===== src/rtl/meteor_game_scheduler.sv =====
// meteor_game_scheduler: START/PLAY/OVER sequencing, LFSR respawn params, difficulty ramp and lives; HIGH_SCORE_EN adds high_score
module meteor_game_scheduler #(
  parameter int LIVES = 3,
  parameter int LEVEL_STEP = 16,
  parameter int MAX_LEVEL = 7,
  parameter int XSPD_LEVEL = 2,
  parameter int INVULN_FRAMES = 60,
  parameter logic [15:0] LFSR_SEED = 16'hACE1
) (
  input  logic        frame_clk,
  input  logic        Reset_n,
  input  logic        start_key,
  input  logic        player_hit,
  input  logic [23:0] score,
  output logic        start_screen,
  output logic        game_over,
  output logic [9:0]  set_position_x,
  output logic [4:0]  x_speed,
  output logic [4:0]  y_speed,
  output logic        sign,
  output logic [3:0]  level,
  output logic [2:0]  lives,
  output logic        invuln
`ifdef HIGH_SCORE_EN
  ,
  output logic [23:0] high_score
`endif
);
  typedef enum logic [1:0] {START, PLAY, OVER} state_t;
  localparam logic [2:0] LIVES_L = 3'(LIVES);
  localparam logic [3:0] MAX_L = 4'(MAX_LEVEL);
  localparam logic [3:0] XSPD_L = 4'(XSPD_LEVEL);
  localparam logic [23:0] STEP_L = 24'(LEVEL_STEP);
  localparam logic [15:0] INV_L = 16'(INVULN_FRAMES - 1);
  state_t state, state_n;
  logic key_q, key_rise, hit, lvl_up;
  logic [15:0] lfsr, lfsr_n, inv_cnt, inv_cnt_n;
  logic [23:0] next_thr, next_thr_n;
  logic [24:0] thr_sum;
  logic [3:0] level_n;
  logic [2:0] lives_n;
  logic invuln_n;
  logic [9:0] raw;
  always_comb begin
    key_rise = start_key & ~key_q;
    lfsr_n = (lfsr == 16'd0) ? LFSR_SEED : {lfsr[14:0], lfsr[15] ^ lfsr[13] ^ lfsr[12] ^ lfsr[10]};
    raw = (lfsr_n[9:0] >= 10'd596) ? lfsr_n[9:0] - 10'd512 : lfsr_n[9:0];
    hit = player_hit & ~invuln;
    lvl_up = (score >= next_thr) && (level < MAX_L);
    thr_sum = {1'b0, next_thr} + {1'b0, STEP_L};
    state_n = state;
    level_n = level;
    lives_n = lives;
    invuln_n = invuln;
    inv_cnt_n = inv_cnt;
    next_thr_n = next_thr;
    case (state)
      START: if (key_rise) begin
        state_n = PLAY;
        lives_n = LIVES_L;
        level_n = 4'd0;
        next_thr_n = STEP_L;
        invuln_n = 1'b0;
        inv_cnt_n = 16'd0;
      end
      PLAY: begin
        if (lvl_up) begin
          level_n = level + 4'd1;
          next_thr_n = thr_sum[24] ? 24'hFFFFFF : thr_sum[23:0];
        end
        if (hit) begin
          lives_n = lives - 3'd1;
          invuln_n = 1'b1;
          inv_cnt_n = INV_L;
          state_n = (lives == 3'd1) ? OVER : PLAY;
        end else if (invuln) begin
          invuln_n = inv_cnt != 16'd0;
          inv_cnt_n = (inv_cnt == 16'd0) ? 16'd0 : inv_cnt - 16'd1;
        end
      end
      OVER: state_n = key_rise ? START : OVER;
      default: state_n = START;
    endcase
  end
  always_ff @(posedge frame_clk or negedge Reset_n)
    if (!Reset_n) begin
      state <= START;
      start_screen <= 1'b1;
      game_over <= 1'b0;
      lfsr <= LFSR_SEED;
      level <= 4'd0;
      lives <= LIVES_L;
      invuln <= 1'b0;
      inv_cnt <= 16'd0;
      next_thr <= STEP_L;
      key_q <= 1'b1;
      set_position_x <= 10'd10;
      x_speed <= 5'd0;
      y_speed <= 5'd0;
      sign <= 1'b0;
`ifdef HIGH_SCORE_EN
      high_score <= 24'd0;
`endif
    end else begin
      state <= state_n;
      start_screen <= state_n == START;
      game_over <= state_n == OVER;
      lfsr <= lfsr_n;
      level <= level_n;
      lives <= lives_n;
      invuln <= invuln_n;
      inv_cnt <= inv_cnt_n;
      next_thr <= next_thr_n;
      key_q <= start_key;
      set_position_x <= raw + 10'd10;
      x_speed <= (level_n >= XSPD_L) ? {4'b0, lfsr_n[13]} : 5'd0;
      y_speed <= {1'b0, level_n};
      sign <= lfsr_n[14];
`ifdef HIGH_SCORE_EN
      if (state == PLAY && state_n == OVER && score > high_score) high_score <= score;
`endif
    end
endmodule

===== config.mk =====
export PLATFORM = asap7
export DESIGN_NAME = meteor_game_scheduler
export DESIGN_NICKNAME = d
export VERILOG_FILES = /design/src/rtl/meteor_game_scheduler.sv
export SDC_FILE = /design/constraint.sdc
export NUM_CORES = 1
export LEC_CHECK = 0
export BUFFER_PORTS_ARGS = -buffer_cell BUFx4_ASAP7_75t_R
export CORE_UTILIZATION = 59
export CORNER = TC
export DETAILED_ROUTE_END_ITERATION = 8
export GPL_TIMING_DRIVEN = 0
export PLACE_DENSITY = 0.82
export SETUP_SLACK_MARGIN = 20.0
export SLEW_MARGIN = 10
export SYNTH_ARGS = -nofsm -noshare
export SYNTH_HDL_FRONTEND = slang
export SYNTH_SLANG_ARGS = --single-unit
export TNS_END_PERCENT = 1

===== constraint.sdc =====
# times in ps, capacitances in fF
create_clock -name frame_clk -period 390 [get_ports frame_clk]
set_input_delay 0 -clock frame_clk [delete_from_list [all_inputs] [get_ports frame_clk]]
set_output_delay 0 -clock frame_clk [all_outputs]
set_load 1 [all_outputs]

======== Yosys cells after proc, flatten, opt, wreduce, memory -nomap -nowiden ========
Cells that the tools add are included.
storage, ports and cells
  flip-flop bits (word level) ............. 81
  input port bits ......................... 28
  logic and storage cells ................. 76
  output and inout port bits .............. 31
operators by class
  magnitude comparators ................... 4
  bitwise logic cells ..................... 7
  add/sub/neg operators ................... 6
  mux-type cells .......................... 27
  reduce and logical (&&, ||, !) cells .... 11
  equality and inequality tests ........... 8
operator list
  operator                                              count
  two-way mux 16 bit                                    5
  two-way mux 24 bit                                    3
  case mux 24 bit (2 select lines)                      1
  zero test 16 bit                                      2
  case mux 16 bit (2 select lines)                      1
  adder 24 x 5 -> 25 bit (second input constant)        1
  >= comparator 24 bit                                  1
  nonzero test 16 bit                                   1
  subtractor 16 x 1 -> 16 bit (second input constant)   1
  adder 10 x 4 -> 10 bit (second input constant)        1
  >= comparator 10 bit (second input constant)          1
  two-way mux 10 bit                                    1
  subtractor 10 bit (second input constant)             1
  AND reduction 3 bit                                   3
  two-way mux 2 bit                                     4
  two-way mux 4 bit                                     2
  case mux 4 bit (2 select lines)                       1
  two-way mux 3 bit                                     2
  inequality test 2 bit (second input constant)         3
  case mux 2 bit (3 select lines)                       1
  case mux 3 bit (2 select lines)                       1
  adder 4 x 1 -> 4 bit (second input constant)          1
  == test 2 bit (second input constant)                 2
  >= comparator 4 x 2 -> 1 bit (second input constant)  1
  other kinds (14)                                      22

======== Logic depth before layout (Yosys ltp) ========
Gate-level depths: netlist of the first run.
  depth after elaboration ................. 7
  gate-level depth with buffers ........... 10
  gate-level depth less buffers ........... 7

======== Least setup slack after synthesis of the first run ========
No wires, ideal clock.
  kind .................................... register to register
  start ................................... register next_thr[21]
  end ..................................... register next_thr[10]
  slack ................................... 25.7 ps
  required time ........................... 370.0 ps
  setup time .............................. 20.0 ps
  arrival ................................. 344.3 ps
  stages on the path, launching flop included .. 9
  period minus slack after synthesis ...... 364.3 ps
  buffers on the path ..................... 1
  cell sequence ........................... DFFASRHQNx1 AO22x1 OA211x2 AO221x1 AO221x2 OAI21x1 OR2x6 BUFx12f OA211x2
between the ends
  word-level cells in the longest chain between the ends .. 4
  elaborated cells between the ends (all ways) .. 8
  those cells by class .................... add/sub: 1; order compare: 1; eq/ne: 1; mux: 3; reduce/logical: 2
ends and longest elaborated chain
  what                                                                            RTL line  text
  start: declaration                                                              38        logic [23:0] next_thr, next_thr_n;
  start signal: assignment                                                        113       next_thr <= next_thr_n;
  adder 24 x 5 -> 25 bit / >= comparator 24 bit (equally long branches)           50, 49
  two-way mux 24 bit / logical AND 1 bit (equally long branches)                  69, 49
  two-way mux 24 bit / inequality test 2 bit (equally long branches)              n/a
  case mux 24 bit (2 select lines) / AND reduction 3 bit (equally long branches)  n/a
Parallel ways exist; a longest one is shown, timed or not. The select of a mux whose other input is x is not followed.
A chain may end at the register's enable or synchronous reset.

======== Worst setup path after layout of the first run ========
  start ................................... register next_thr[5]
  end ..................................... register next_thr[20]
Same word-level chain as after synthesis.

==> impl_summary.log, run 1 <==
INFO  metric drt-pass1-iter-count = 3
INFO  metric run_status = complete, no violations
INFO  metric design.die.area = 151 sq um
INFO  metric synth_seq_area_share = 46.0%
INFO  metric final.fill_count = ~520
INFO  metric rsz_0062_raised_after_global_routing = yes
INFO  metric timing.hold.worst.class = primary input to async pin
INFO  metric synth_async_sr_flop_share = 100%
INFO  metric power.total = 0.00115 W
INFO  metric crit_path_max_fanout = 6
INFO  metric report.final.slew_viol_count = 0
INFO  metric critical_path.max_stage_delay = approximately 85 ps
INFO  metric cts_root_buffer_type = BUFx2_ASAP7_75t_R
INFO  metric crit_path_capture_type = flip-flop
INFO  metric tritoncts_clock_tree = done
INFO  metric route.detailed.vias_per_inst = 6.72
INFO  metric postLayoutCoreUtil = approximately 76%
INFO  metric criticalPathCategory = flip-flop to flip-flop
INFO  metric dr.first_iter.drc_count = 139
INFO  metric insertedDiodeCount = 0
INFO  metric htreeDepth = 3
INFO  metric finalHoldViolCount = 0
INFO  metric route.m4.wl = 122 microns
INFO  metric critPathLaunchType = flip-flop
INFO  metric achievable-frequency = around 2700 MHz
INFO  metric max-vdd-ir-drop = 0.00693 V
INFO  metric antenna_violating_nets_post_route = 0
INFO  metric worst_clock_skew_on_the_final_layout = 6.20 ps
INFO  metric netlist_area_pre_place = between 60 and 70 sq um
INFO  metric setup-violations-final = 0
INFO  metric syn_inst = 412
INFO  metric final.period_utilization = 94.8%
INFO  metric library_cell_with_the_highest_instance_count_after_synthesis = DFFASRHQNx1_ASAP7_75t_R
INFO  metric globalRouteOverflowTotal = 0
INFO  metric synth_area_leaders = DFFASRHQNx1_ASAP7_75t_R (46%), OAI21x1_ASAP7_75t_R (5.0%), XOR2x2_ASAP7_75t_R (4.6%), OA211x2_ASAP7_75t_R (4.3%), AO21x1_ASAP7_75t_R (4.1%)
INFO  metric yosys_warnings = 1
INFO  metric hold_slack = 3.92 ps
INFO  metric clock_latency = between 60 and 70 ps
INFO  metric worst_r2r_path_depth = 8
INFO  metric area.growth.synth_to_final = 25.3%
INFO  metric clk_buf_depth = 2
INFO  metric slew_headroom = 67.7%
INFO  metric coreArea = between 100 and 150 sq um
INFO  metric maxCapViolCount = 0
INFO  metric placement_rows = 37
INFO  metric postSynthRegisterBits = 76
INFO  metric detailedPlacementHpwl = ~850 microns
INFO  metric timing.critical_path.arrival = approximately 420 ps
INFO  metric die_y = between 10 and 15 microns
INFO  metric number_of_distinct_library_cells_after_synthesis = 38
INFO  metric route.detailed.drc = 0
INFO  metric worst_max_slew_pin_slew = around 100 ps
INFO  metric power.density_cell_area = about 15000 nW/um^2
INFO  metric synth_top_cells_by_count = DFFASRHQNx1_ASAP7_75t_R (76), INVx1_ASAP7_75t_R (47), AO21x1_ASAP7_75t_R (29)
INFO  metric dr_wl_m3 = ~630 microns
INFO  metric m2Wirelength = about 390 microns
INFO  metric chipWidth = ~12 microns
INFO  metric cts_inserted_buffers = 9
INFO  metric cp_data_required_time = approximately 440 ps
INFO  metric dr_total_vias = around 4500
INFO  metric grt_pass1_vias = between 4000 and 5000
INFO  metric placement.io_buffers = 53
INFO  metric final.min_clock_period = between 300 and 400 ps
INFO  metric grt_max_degree = between 60 and 70
INFO  metric num_io_pins = between 50 and 60
INFO  metric track_usage = between 9 and 10%
INFO  metric initial_utilization = between 60% and 70%
INFO  metric ys.flop_type = DFFASRHQNx1_ASAP7_75t_R
INFO  metric cts_sinks = 76
INFO  metric nNetsFinal = approximately 600
INFO  metric setup-tns-final = 0 ps
INFO  metric path_cells = OR5x1 > OR5x1 > BUFx6f > OR3x1 > BUFx3 > OR3x1 > OAI21x1 > OA211x2
INFO  metric layout_cell_share_with_drive_strength_beyond_1 = 39.2%
INFO  metric stdcell_area = between 70 and 80 sq um
INFO  metric critical_path.slowest_cell = DFFASRHQNx1_ASAP7_75t_R
INFO  metric routedWlPerCell = 1.77 microns
INFO  metric postPlaceCellArea = between 70 and 80 sq um
INFO  metric clk_pin_slew_worst_paths = between 30 and 40 ps
INFO  metric p_leak = 60.5 nW
INFO  metric drt_wl_total = approximately 1200 microns
INFO  metric post-synth-top-area-fraction = a little under half
INFO  metric globalplace.congestion = approximately 0.53
INFO  metric first_pass_grt_wire_length = approximately 1900 microns
INFO  metric post_syn_area_per_cell = around 0.15 sq um
INFO  metric synth_largest_area_cell = DFFASRHQNx1_ASAP7_75t_R
-- power breakdown --
part	total (W)	leakage, nW	switching, W	internal, W
logic	0.000670	46.3	0.000304	0.000366
registers	0.000353	12.7	0.0000752	0.000278
clock network	0.000131	1.58	0.0000849	0.0000465
-- through the flow --
stage / setup slack (ps) / std cells
2_1_floorplan: 25.7 / 491
3_3_place_gp: 1.10 / 618
3_5_place_dp: -1.96 / 618
4_1_cts: 2.22 / 647
5_1_grt: 14.5 / 668
6_report: 20.2 / 668
-- worst paths after layout --
kind                              from            to  slack [ps]
hold / removal                 Reset_n   next_thr[8]           4
hold reg to reg                lfsr[8]       lfsr[9]          51
setup reg to reg           next_thr[5]  next_thr[20]          20
setup / recovery           next_thr[5]  next_thr[20]          20
min in group frame_clk      player_hit        invuln          14
max in group asynchronous      Reset_n  start_screen         317
-- area by class of cell --
type,instances,area [sq um],share of cell area (%)
plain buffers,25,2.62,3.35
clock buffers,11,1.01,1.28
clock inverters,5,0.423,0.539
inverters,47,2.06,2.62
multi-input cells,262,29.3,37.4
flip-flops and latches,76,28.8,36.7
well taps,74,2.16,2.75
tie cells,81,3.54,4.52
repair buffers,87,8.43,10.7
-- kinds of logic (layout without fill, tap and decap cells) --
family                 after synthesis  count (layout)  share of synthesized area (%)
flip-flops                          76              76                           46.0
buffers and inverters               72             175                           7.18
AO/OA/AOI/OAI                      118             118                           21.3
AND/OR/NAND/NOR                    116             116                           18.1
XOR/XNOR                            28              28                           7.20
other                                2              81                          0.140
-- placed cells by master (no fill, tap or decap), drive strengths merged --
cell type	synthesis	layout
BUF	25	123
DFFASRHQN	76	76
TIEHI	1	76
INV	47	52
AO21	29	29
OAI21	27	27
OA211	23	23
OR2	21	21
XOR2	18	18
OR3	17	17
NOR2	16	16
AND2	14	14
AND3	13	13
NAND2	12	12
OA21	10	10
XNOR2	10	10
AO22	9	9
AND4	8	8
AND5	8	8
AOI21	5	5
TIELO	1	5
AO221	4	4
OR4	4	4
OAI22	3	3
AO32	3	3
OR5	3	3
OA22	2	2
AOI22	2	2
OA31	1	1
-- metal layers --
layer,global-route usage [%],vias to the layer above,part of all wire [%]
M3,21.3,285,53
M1,-,1696,-
M4,3.03,39,10
M7,0,-,0
M2,19.7,2471,33
M6,0,0,0
M5,3.24,0,3.7
-- flip-flops by register name, summed over array words and instances (netlist names) --
signal / flops
next_thr: 21
inv_cnt: 16
lfsr: 16
set_position_x: 10
y_speed: 4
lives: 3
game_over: 1
invuln: 1
key_q: 1
start_screen: 1
state: 1
x_speed: 1
-- repair_timing --
item,4_1_cts,5_1_grt
hold buffers,11,1
setup buffers,2,20
pin swaps,1,9
endpoints found under the hold margin,69,1
setup endpoints to repair,23,26
-- critical path, delay by kind of cell (launching register included) --
| family | cells | cell delay (ps) |
|---|---|---|
| AND/OR/NAND/NOR | 4 | 183 |
| buffers and inverters | 2 | 45 |
| flip-flops | 1 | 85 |
| AO/OA/AOI/OAI | 2 | 39 |
No activity file was read; power rests on OpenSTA's default activity.
==> inputs of run 2 (changes only) <==
--- a/config.mk
+++ b/config.mk
@@ -5,7 +5,8 @@
 export SDC_FILE = /design/constraint.sdc
 export NUM_CORES = 1
 export LEC_CHECK = 0
-export BUFFER_PORTS_ARGS = -buffer_cell BUFx4_ASAP7_75t_R
+export BUFFER_PORTS_ARGS = -buffer_cell BUFx2_ASAP7_75t_R
+export CAP_MARGIN = 30
 export CORE_UTILIZATION = 59
 export CORNER = TC
 export DETAILED_ROUTE_END_ITERATION = 8
==> run 2 against run 1 <==
Effect of this change:
- die area unchanged
- critical path type unchanged
- setup slack worse by 7.7 ps
- sequential share of layout area up 1.0 points
- critical endpoint is now next_thr[22]
- combinational power down 6.9%
==> impl_summary.log, run 2 (synthesis gave the netlist of run 1 again) <==
INFO  metric run_status = complete, no violations
INFO  metric route.detailed.vias_per_inst = about 6.6
INFO  metric preCtsSetupSlack = 0.580 ps
INFO  metric critical_path.slowest_cell = DFFASRHQNx1_ASAP7_75t_R
INFO  metric drt-pass1-iter-count = 4
INFO  metric path_cells = BUFx6f > OA22x2 > OA211x2 > OA211x2 > AO221x2 > OAI21x1 > BUFx3 > OR3x1 > OA211x2
INFO  metric htreeDepth = 3
INFO  metric dp_cells = 620
INFO  metric finalHoldViolCount = 0
INFO  metric antenna_violating_nets_post_route = 0
INFO  metric worst_max_slew_pin_slew = ~90 ps
INFO  metric slew_headroom = 72.3%
INFO  metric power.density_cell_area = roughly 14000 nW/um^2
INFO  metric worst_clock_skew_on_the_final_layout = between 7 and 8 ps
INFO  metric tritoncts_clock_tree = done
INFO  metric critical-path-top-cell-by-count = OA211x2_ASAP7_75t_R
INFO  metric cts_root_buffer_type = BUFx2_ASAP7_75t_R
INFO  metric die_y = approximately 12 microns
INFO  metric crit_path_capture_type = flip-flop
INFO  metric critPathLaunchType = flip-flop
INFO  metric grt_pass1_vias = 4250
INFO  metric m2Wirelength = ~380 microns
INFO  metric layout_cell_share_with_drive_strength_beyond_1 = roughly two fifths
INFO  metric report.final.slew_viol_count = 0
INFO  metric final_cell_count_no_fill = 663
INFO  metric design.die.area = roughly 150 sq um
INFO  metric largest-register = next_thr
INFO  metric cts_sinks = 76
INFO  metric dr_wl_m3 = around 590 microns
INFO  metric globalplace.congestion = roughly 0.53
INFO  metric timing.hold.worst.class = primary input to flip-flop
INFO  metric final.min_clock_period = 377 ps
INFO  metric initial_utilization = 61.0%
INFO  metric placement.io_buffers = 53
INFO  metric achievable-frequency = between 2000 and 3000 MHz
INFO  metric track_usage = about a tenth
INFO  metric max-vdd-ir-drop = about 0.0079 V
INFO  metric area.growth.synth_to_final = 22.0%
INFO  metric setup-violations-final = 0
INFO  metric crit_path_max_fanout = 7
INFO  metric insertedDiodeCount = 0
INFO  metric maxCapViolCount = 0
INFO  metric dr.first_iter.drc_count = about 130
INFO  metric cts_inserted_buffers = 9
INFO  metric placement_rows = 37
INFO  metric route.m4.wl = between 100 and 150 microns
INFO  metric grt_max_degree = 39
INFO  metric final_common_cell = BUFx2_ASAP7_75t_R
INFO  metric first_pass_grt_wire_length = between 1500 and 2000 microns
INFO  metric route.detailed.drc = 0
INFO  metric nNetsFinal = between 600 and 700
INFO  metric postLayoutCoreUtil = between 70% and 80%
INFO  metric criticalPathCategory = flip-flop to flip-flop
INFO  metric cp_data_required_time = around 440 ps
INFO  metric layout.cells.most_common_list = BUFx2_ASAP7_75t_R (87), DFFASRHQNx1_ASAP7_75t_R (76), TIEHIx1_ASAP7_75t_R (76)
INFO  metric chipWidth = 12.3 microns
INFO  metric clk_pin_slew_worst_paths = 42 ps
INFO  metric layout_top_registers = next_thr: 21 flops, inv_cnt: 16 flops, lfsr: 16 flops
INFO  metric setup-tns-final = 0 ps
INFO  metric clk_buf_depth = 2
INFO  metric detailedPlacementHpwl = between 800 and 900 microns
INFO  metric coreArea = a little over 100 sq um
INFO  metric timing.critical_path.arrival = around 430 ps
INFO  metric final.period_utilization = a little over nine tenths
INFO  metric num_io_pins = 59
INFO  metric routedWlPerCell = roughly 1.7 microns
INFO  metric largest_register_ffs = 21
INFO  metric rsz_0062_raised_after_global_routing = yes
INFO  metric clock_latency = 67 ps
INFO  metric drt_wl_total = about 1100 microns
INFO  metric p_leak = between 50 and 60 nW
INFO  metric critical_path.max_stage_delay = approximately 70 ps
INFO  metric dr_total_vias = 4351
INFO  metric globalRouteOverflowTotal = 0
INFO  metric layout_setup_ws = 12.6 ps
-- run 2: per-stage QoR --
step	total power (W)	hold WS (ps)	instance area (sq um)
2_1_floorplan	0.000857	-26.7	66.0
3_3_place_gp	0.000938	6.79	72.0
3_5_place_dp	0.000950	5.55	72.8
4_1_cts	0.00110	5.48	75.9
5_1_grt	0.00114	3.26	76.3
6_report	0.00109	8.64	76.3
-- run 2: report_power, final --
group	total, W	switching [W]	internal (W)
clock	0.000122	0.0000892	0.0000331
sequential	0.000347	0.0000687	0.000278
combinational	0.000624	0.000299	0.000325
total	0.00109	0.000457	0.000636
-- run 2: routing by layer --
metal	part of all wire [%]	track usage [%]
M2	34	20.6
M3	53	20.4
M4	9.6	2.84
M5	2.9	2.50
M6	0	0
M7	0	0
-- run 2: worst paths after layout --
path | to | cells past startpoint | slack [ps] | start
setup reg to reg | next_thr[22] | 9 | 13 | next_thr[4]
hold reg to reg | lfsr[12] | 1 | 50 | lfsr[11]
min in group asynchronous | next_thr[5] | 6 | 12 | Reset_n
hold / removal | invuln | 5 | 9 | player_hit
max in group asynchronous | lfsr[0] | 7 | 272 | Reset_n
setup / recovery | next_thr[22] | 9 | 13 | next_thr[4]
-- run 2: critical path, delay by kind of cell (launching register included) --
| kind | cells | cell delay [ps] |
|---|---|---|
| buf+inv | 2 | 62 |
| simple gates | 1 | 25 |
| flops | 1 | 70 |
| compound gates | 6 | 202 |
-- run 2: layout make-up --
type / count / area [sq um]
Multi-Input combinational cell: 262 / 29.2
Clock buffer: 9 / 0.656
Inverter: 47 / 2.06
Fill cell: 543 / 26.2
Clock inverter: 7 / 0.627
Tap cell: 74 / 2.16
Buffer: 25 / 2.45
Tie cell: 81 / 3.54
Timing Repair Buffer: 82 / 6.82
Sequential cell: 76 / 28.8
-- run 2: timing repair --
action                                 in CTS  in global routing
endpoints found under the hold margin      83                  0
cloned                                      0                  0
pin swaps                                   5                  3
resized for setup                           0                  1
setup endpoints to repair                  22                 20
setup buffers                              11                  4
hold buffers                               12                  0
==> inputs of run 3 (changes only) <==
--- a/config.mk
+++ b/config.mk
@@ -7,11 +7,11 @@
 export LEC_CHECK = 0
 export BUFFER_PORTS_ARGS = -buffer_cell BUFx2_ASAP7_75t_R
 export CAP_MARGIN = 30
-export CORE_UTILIZATION = 59
+export CORE_UTILIZATION = 60
 export CORNER = TC
 export DETAILED_ROUTE_END_ITERATION = 8
 export GPL_TIMING_DRIVEN = 0
-export PLACE_DENSITY = 0.82
+export PLACE_DENSITY = 0.83
 export SETUP_SLACK_MARGIN = 20.0
 export SLEW_MARGIN = 10
 export SYNTH_ARGS = -nofsm -noshare
==> constraint.sdc (replaced) <==
# times in ps, capacitances in fF
create_clock -name frame_clk -period 450 [get_ports frame_clk]
set_input_delay 0 -clock frame_clk [delete_from_list [all_inputs] [get_ports frame_clk]]
set_output_delay 0 -clock frame_clk [all_outputs]
set_load 1 [all_outputs]
==> run 3 against run 2 <==
Effect of this change:
- utilization is 0.62 points lower
- setup slack better by 34 ps
- count of clock-buffer cells in the layout is 3 higher
- sequential power is 11% lower
- total power is 14% lower
- first-iteration DRC count is 18% higher
- flip-flop and latch count stayed put
- via count is 0.21% lower
- wire length hardly changed
- clock power is 8% lower
- sequential share of layout area is 0.72 points higher
- final area is 1.9% lower
- largest power group unchanged
- highest routed layer unchanged
==> impl_summary.log, run 3 (synthesis gave the netlist of run 1 again) <==
INFO  metric detailedPlacementHpwl = about 870 microns
INFO  metric grt.m4_usage = approximately 2.7%
INFO  metric layout.cells.most_common_list = BUFx2_ASAP7_75t_R (88), DFFASRHQNx1_ASAP7_75t_R (76), TIEHIx1_ASAP7_75t_R (76)
INFO  metric dr.first_iter.drc_count = ~150
INFO  metric clock_latency = approximately 65 ps
INFO  metric stdcell_area = 74.9 sq um
INFO  metric die_y = 12.2 microns
INFO  metric design.die.area = between 100 and 150 sq um
INFO  metric timing.hold.worst.class = primary input to async pin
INFO  metric antenna_violating_nets_post_route = 0
INFO  metric globalRoute.busiestLayer = M3
INFO  metric worstReg2RegStart = next_thr[6]
INFO  metric critical-path-top-cell-by-count = OA211x2_ASAP7_75t_R
INFO  metric maxCapViolCount = 0
INFO  metric worst_r2r_path_depth = 8
INFO  metric cts_sinks = 76
INFO  metric crit_path_max_fanout = 10
INFO  metric routedWlPerCell = 1.72 microns
INFO  metric grt_max_degree = 34
INFO  metric p_leak = between 50 and 60 nW
INFO  metric layout_cell_share_with_drive_strength_beyond_1 = 36.7%
INFO  metric dr_total_vias = 4342
INFO  metric critical_path.max_stage_delay = 83 ps
INFO  metric globalplace.congestion = approximately 0.53
INFO  metric grtUsagem3 = about a fifth
INFO  metric r2r_slack = roughly 47 ps
INFO  metric crit_family = compound AO/OA/AOI/OAI gates
INFO  metric drt-pass1-iter-count = 2
INFO  metric first_pass_grt_wire_length = 1890 microns
INFO  metric placement_rows = 37
INFO  metric run_status = complete, no violations
INFO  metric cp_data_required_time = just under 500 ps
INFO  metric timing.critical_path.arrival = 450 ps
INFO  metric clk_pin_slew_worst_paths = approximately 37 ps
INFO  metric route.detailed.drc = 0
INFO  metric postCtsSetupBuffers = 0
INFO  metric grt_pass1_vias = about 4200
INFO  metric num_io_pins = between 50 and 60
INFO  metric clk_buf_depth = 2
INFO  metric worst_clock_skew_on_the_final_layout = 6.67 ps
INFO  metric achievable-frequency = around 2500 MHz
INFO  metric track_usage = 9.60%
INFO  metric hold_slack = between 6 and 7 ps
INFO  metric finalHoldViolCount = 0
INFO  metric coreArea = 101 sq um
INFO  metric postPlaceCellArea = 72.7 sq um
INFO  metric cp.buffers_inverters = 1
INFO  metric layout_top_registers = next_thr: 21 flops, inv_cnt: 16 flops, lfsr: 16 flops
INFO  metric final.min_clock_period = about 400 ps
INFO  metric report.final.slew_viol_count = 0
INFO  metric setup-tns-final = 0 ps
INFO  metric criticalPathCategory = flip-flop to flip-flop
INFO  metric setup-violations-final = 0
INFO  metric drt_wl_total = between 1000 and 1500 microns
INFO  metric largest_register_ffs = 21
INFO  metric rsz_0062_raised_after_global_routing = no
INFO  metric path_cells = XOR2x2 > OA211x2 > OA211x2 > AO221x2 > OAI21x1 > OR2x6 > BUFx12f > OA211x2
INFO  metric dp_cells = 620
INFO  metric max-vdd-ir-drop = between 0.005 and 0.006 V
INFO  metric htreeDepth = 3
INFO  metric power.density_cell_area = around 12000 nW/um^2
INFO  metric cts_inserted_buffers = 9
INFO  metric final.fill_count = 533
INFO  metric cts_root_buffer_type = BUFx2_ASAP7_75t_R
INFO  metric globalRouteOverflowTotal = 0
INFO  metric initial_utilization = 61.7%
INFO  metric final_common_cell = BUFx2_ASAP7_75t_R
INFO  metric nNetsFinal = slightly below 600
INFO  metric post_cts_resize_count = 0
INFO  metric insertedDiodeCount = 0
INFO  metric worst_max_slew_pin_slew = about 120 ps
INFO  metric route.detailed.vias_per_inst = ~6.7
INFO  metric area.growth.synth_to_final = 19.7%
INFO  metric rr_endpoint = next_thr[9]
INFO  metric critPathLaunchType = flip-flop
INFO  metric crit_path_capture_type = flip-flop
INFO  metric placement.io_buffers = 53
INFO  metric critical_path.slowest_cell = DFFASRHQNx1_ASAP7_75t_R
INFO  metric final.period_utilization = between 80% and 90%
INFO  metric final_cell_count_no_fill = between 600 and 700
INFO  metric largest-register = next_thr
INFO  metric slew_headroom = 61.2%
INFO  metric tritoncts_clock_tree = done
INFO  metric grt_use_m2 = 20.5%
INFO  metric chipWidth = between 10 and 15 microns
## run 3: worst max path at each step
stage | from | endpoint | slack [ps] | cells past startpoint
after floorplan | next_thr[21] | next_thr[10] | 86 | 8
after global placement | next_thr[23] | next_thr[9] | 62 | 8
after detailed placement | next_thr[23] | next_thr[10] | 59 | 8
after CTS | next_thr[6] | next_thr[9] | 53 | 8
after global routing | next_thr[6] | next_thr[9] | 42 | 8
final | next_thr[6] | next_thr[9] | 47 | 8
## run 3: final cells by class
class | count | area [sq um] | area share (%)
inverters | 47 | 2.06 | 2.75
clock buffers | 12 | 1.14 | 1.52
well taps | 74 | 2.16 | 2.88
flip-flops and latches | 76 | 28.8 | 38.5
plain buffers | 25 | 2.43 | 3.25
tie cells | 81 | 3.54 | 4.73
clock inverters | 3 | 0.233 | 0.312
multi-input cells | 262 | 29.2 | 39.0
repair buffers | 66 | 5.32 | 7.11
## run 3: timing repair
item | 4_1_cts | 5_1_grt
hold buffers | 11 | 0
hold endpoints to repair | 80 | 0
endpoints found under the setup margin | 0 | 0
## run 3: stage by stage
| step | power [W] | util [%] | setup WS [ps] |
|---|---|---|---|
| 6_report | 0.000935 | 73.8 | 46.8 |
| 5_1_grt | 0.000971 | 73.8 | 42.2 |
| 4_1_cts | 0.000934 | 73.8 | 52.9 |
| 3_5_place_dp | 0.000824 | 71.7 | 58.7 |
| 3_3_place_gp | 0.000813 | 71.0 | 62.3 |
| 2_1_floorplan | 0.000743 | - | 85.7 |
## run 3: power by group
group | leakage (nW) | switching [W] | internal, W
logic | 39.7 | 0.000250 | 0.000263
registers | 12.7 | 0.0000677 | 0.000242
clock network | 1.55 | 0.0000682 | 0.0000436
total | 54.0 | 0.000386 | 0.000549
## run 3: worst register-to-register path: stages, from the launching register on
cell and delay, ps:
DFFASRHQNx1_ASAP7_75t_R 83, XOR2x2_ASAP7_75t_R 39, OA211x2_ASAP7_75t_R 35, OA211x2_ASAP7_75t_R 33
AO221x2_ASAP7_75t_R 41, OAI21x1_ASAP7_75t_R 58, OR2x6_ASAP7_75t_R 47, BUFx12f_ASAP7_75t_R 19
OA211x2_ASAP7_75t_R 28
## run 3: per-layer routing
layer  up-vias  wire length [microns]  share of wire, %
M1        1653                      -                 -
M7           -                      0                 0
M3         263                    595                54
M2        2378                    371                33
M4          48                    106               9.5
M6           0                      0                 0
M5           0                     37               3.3
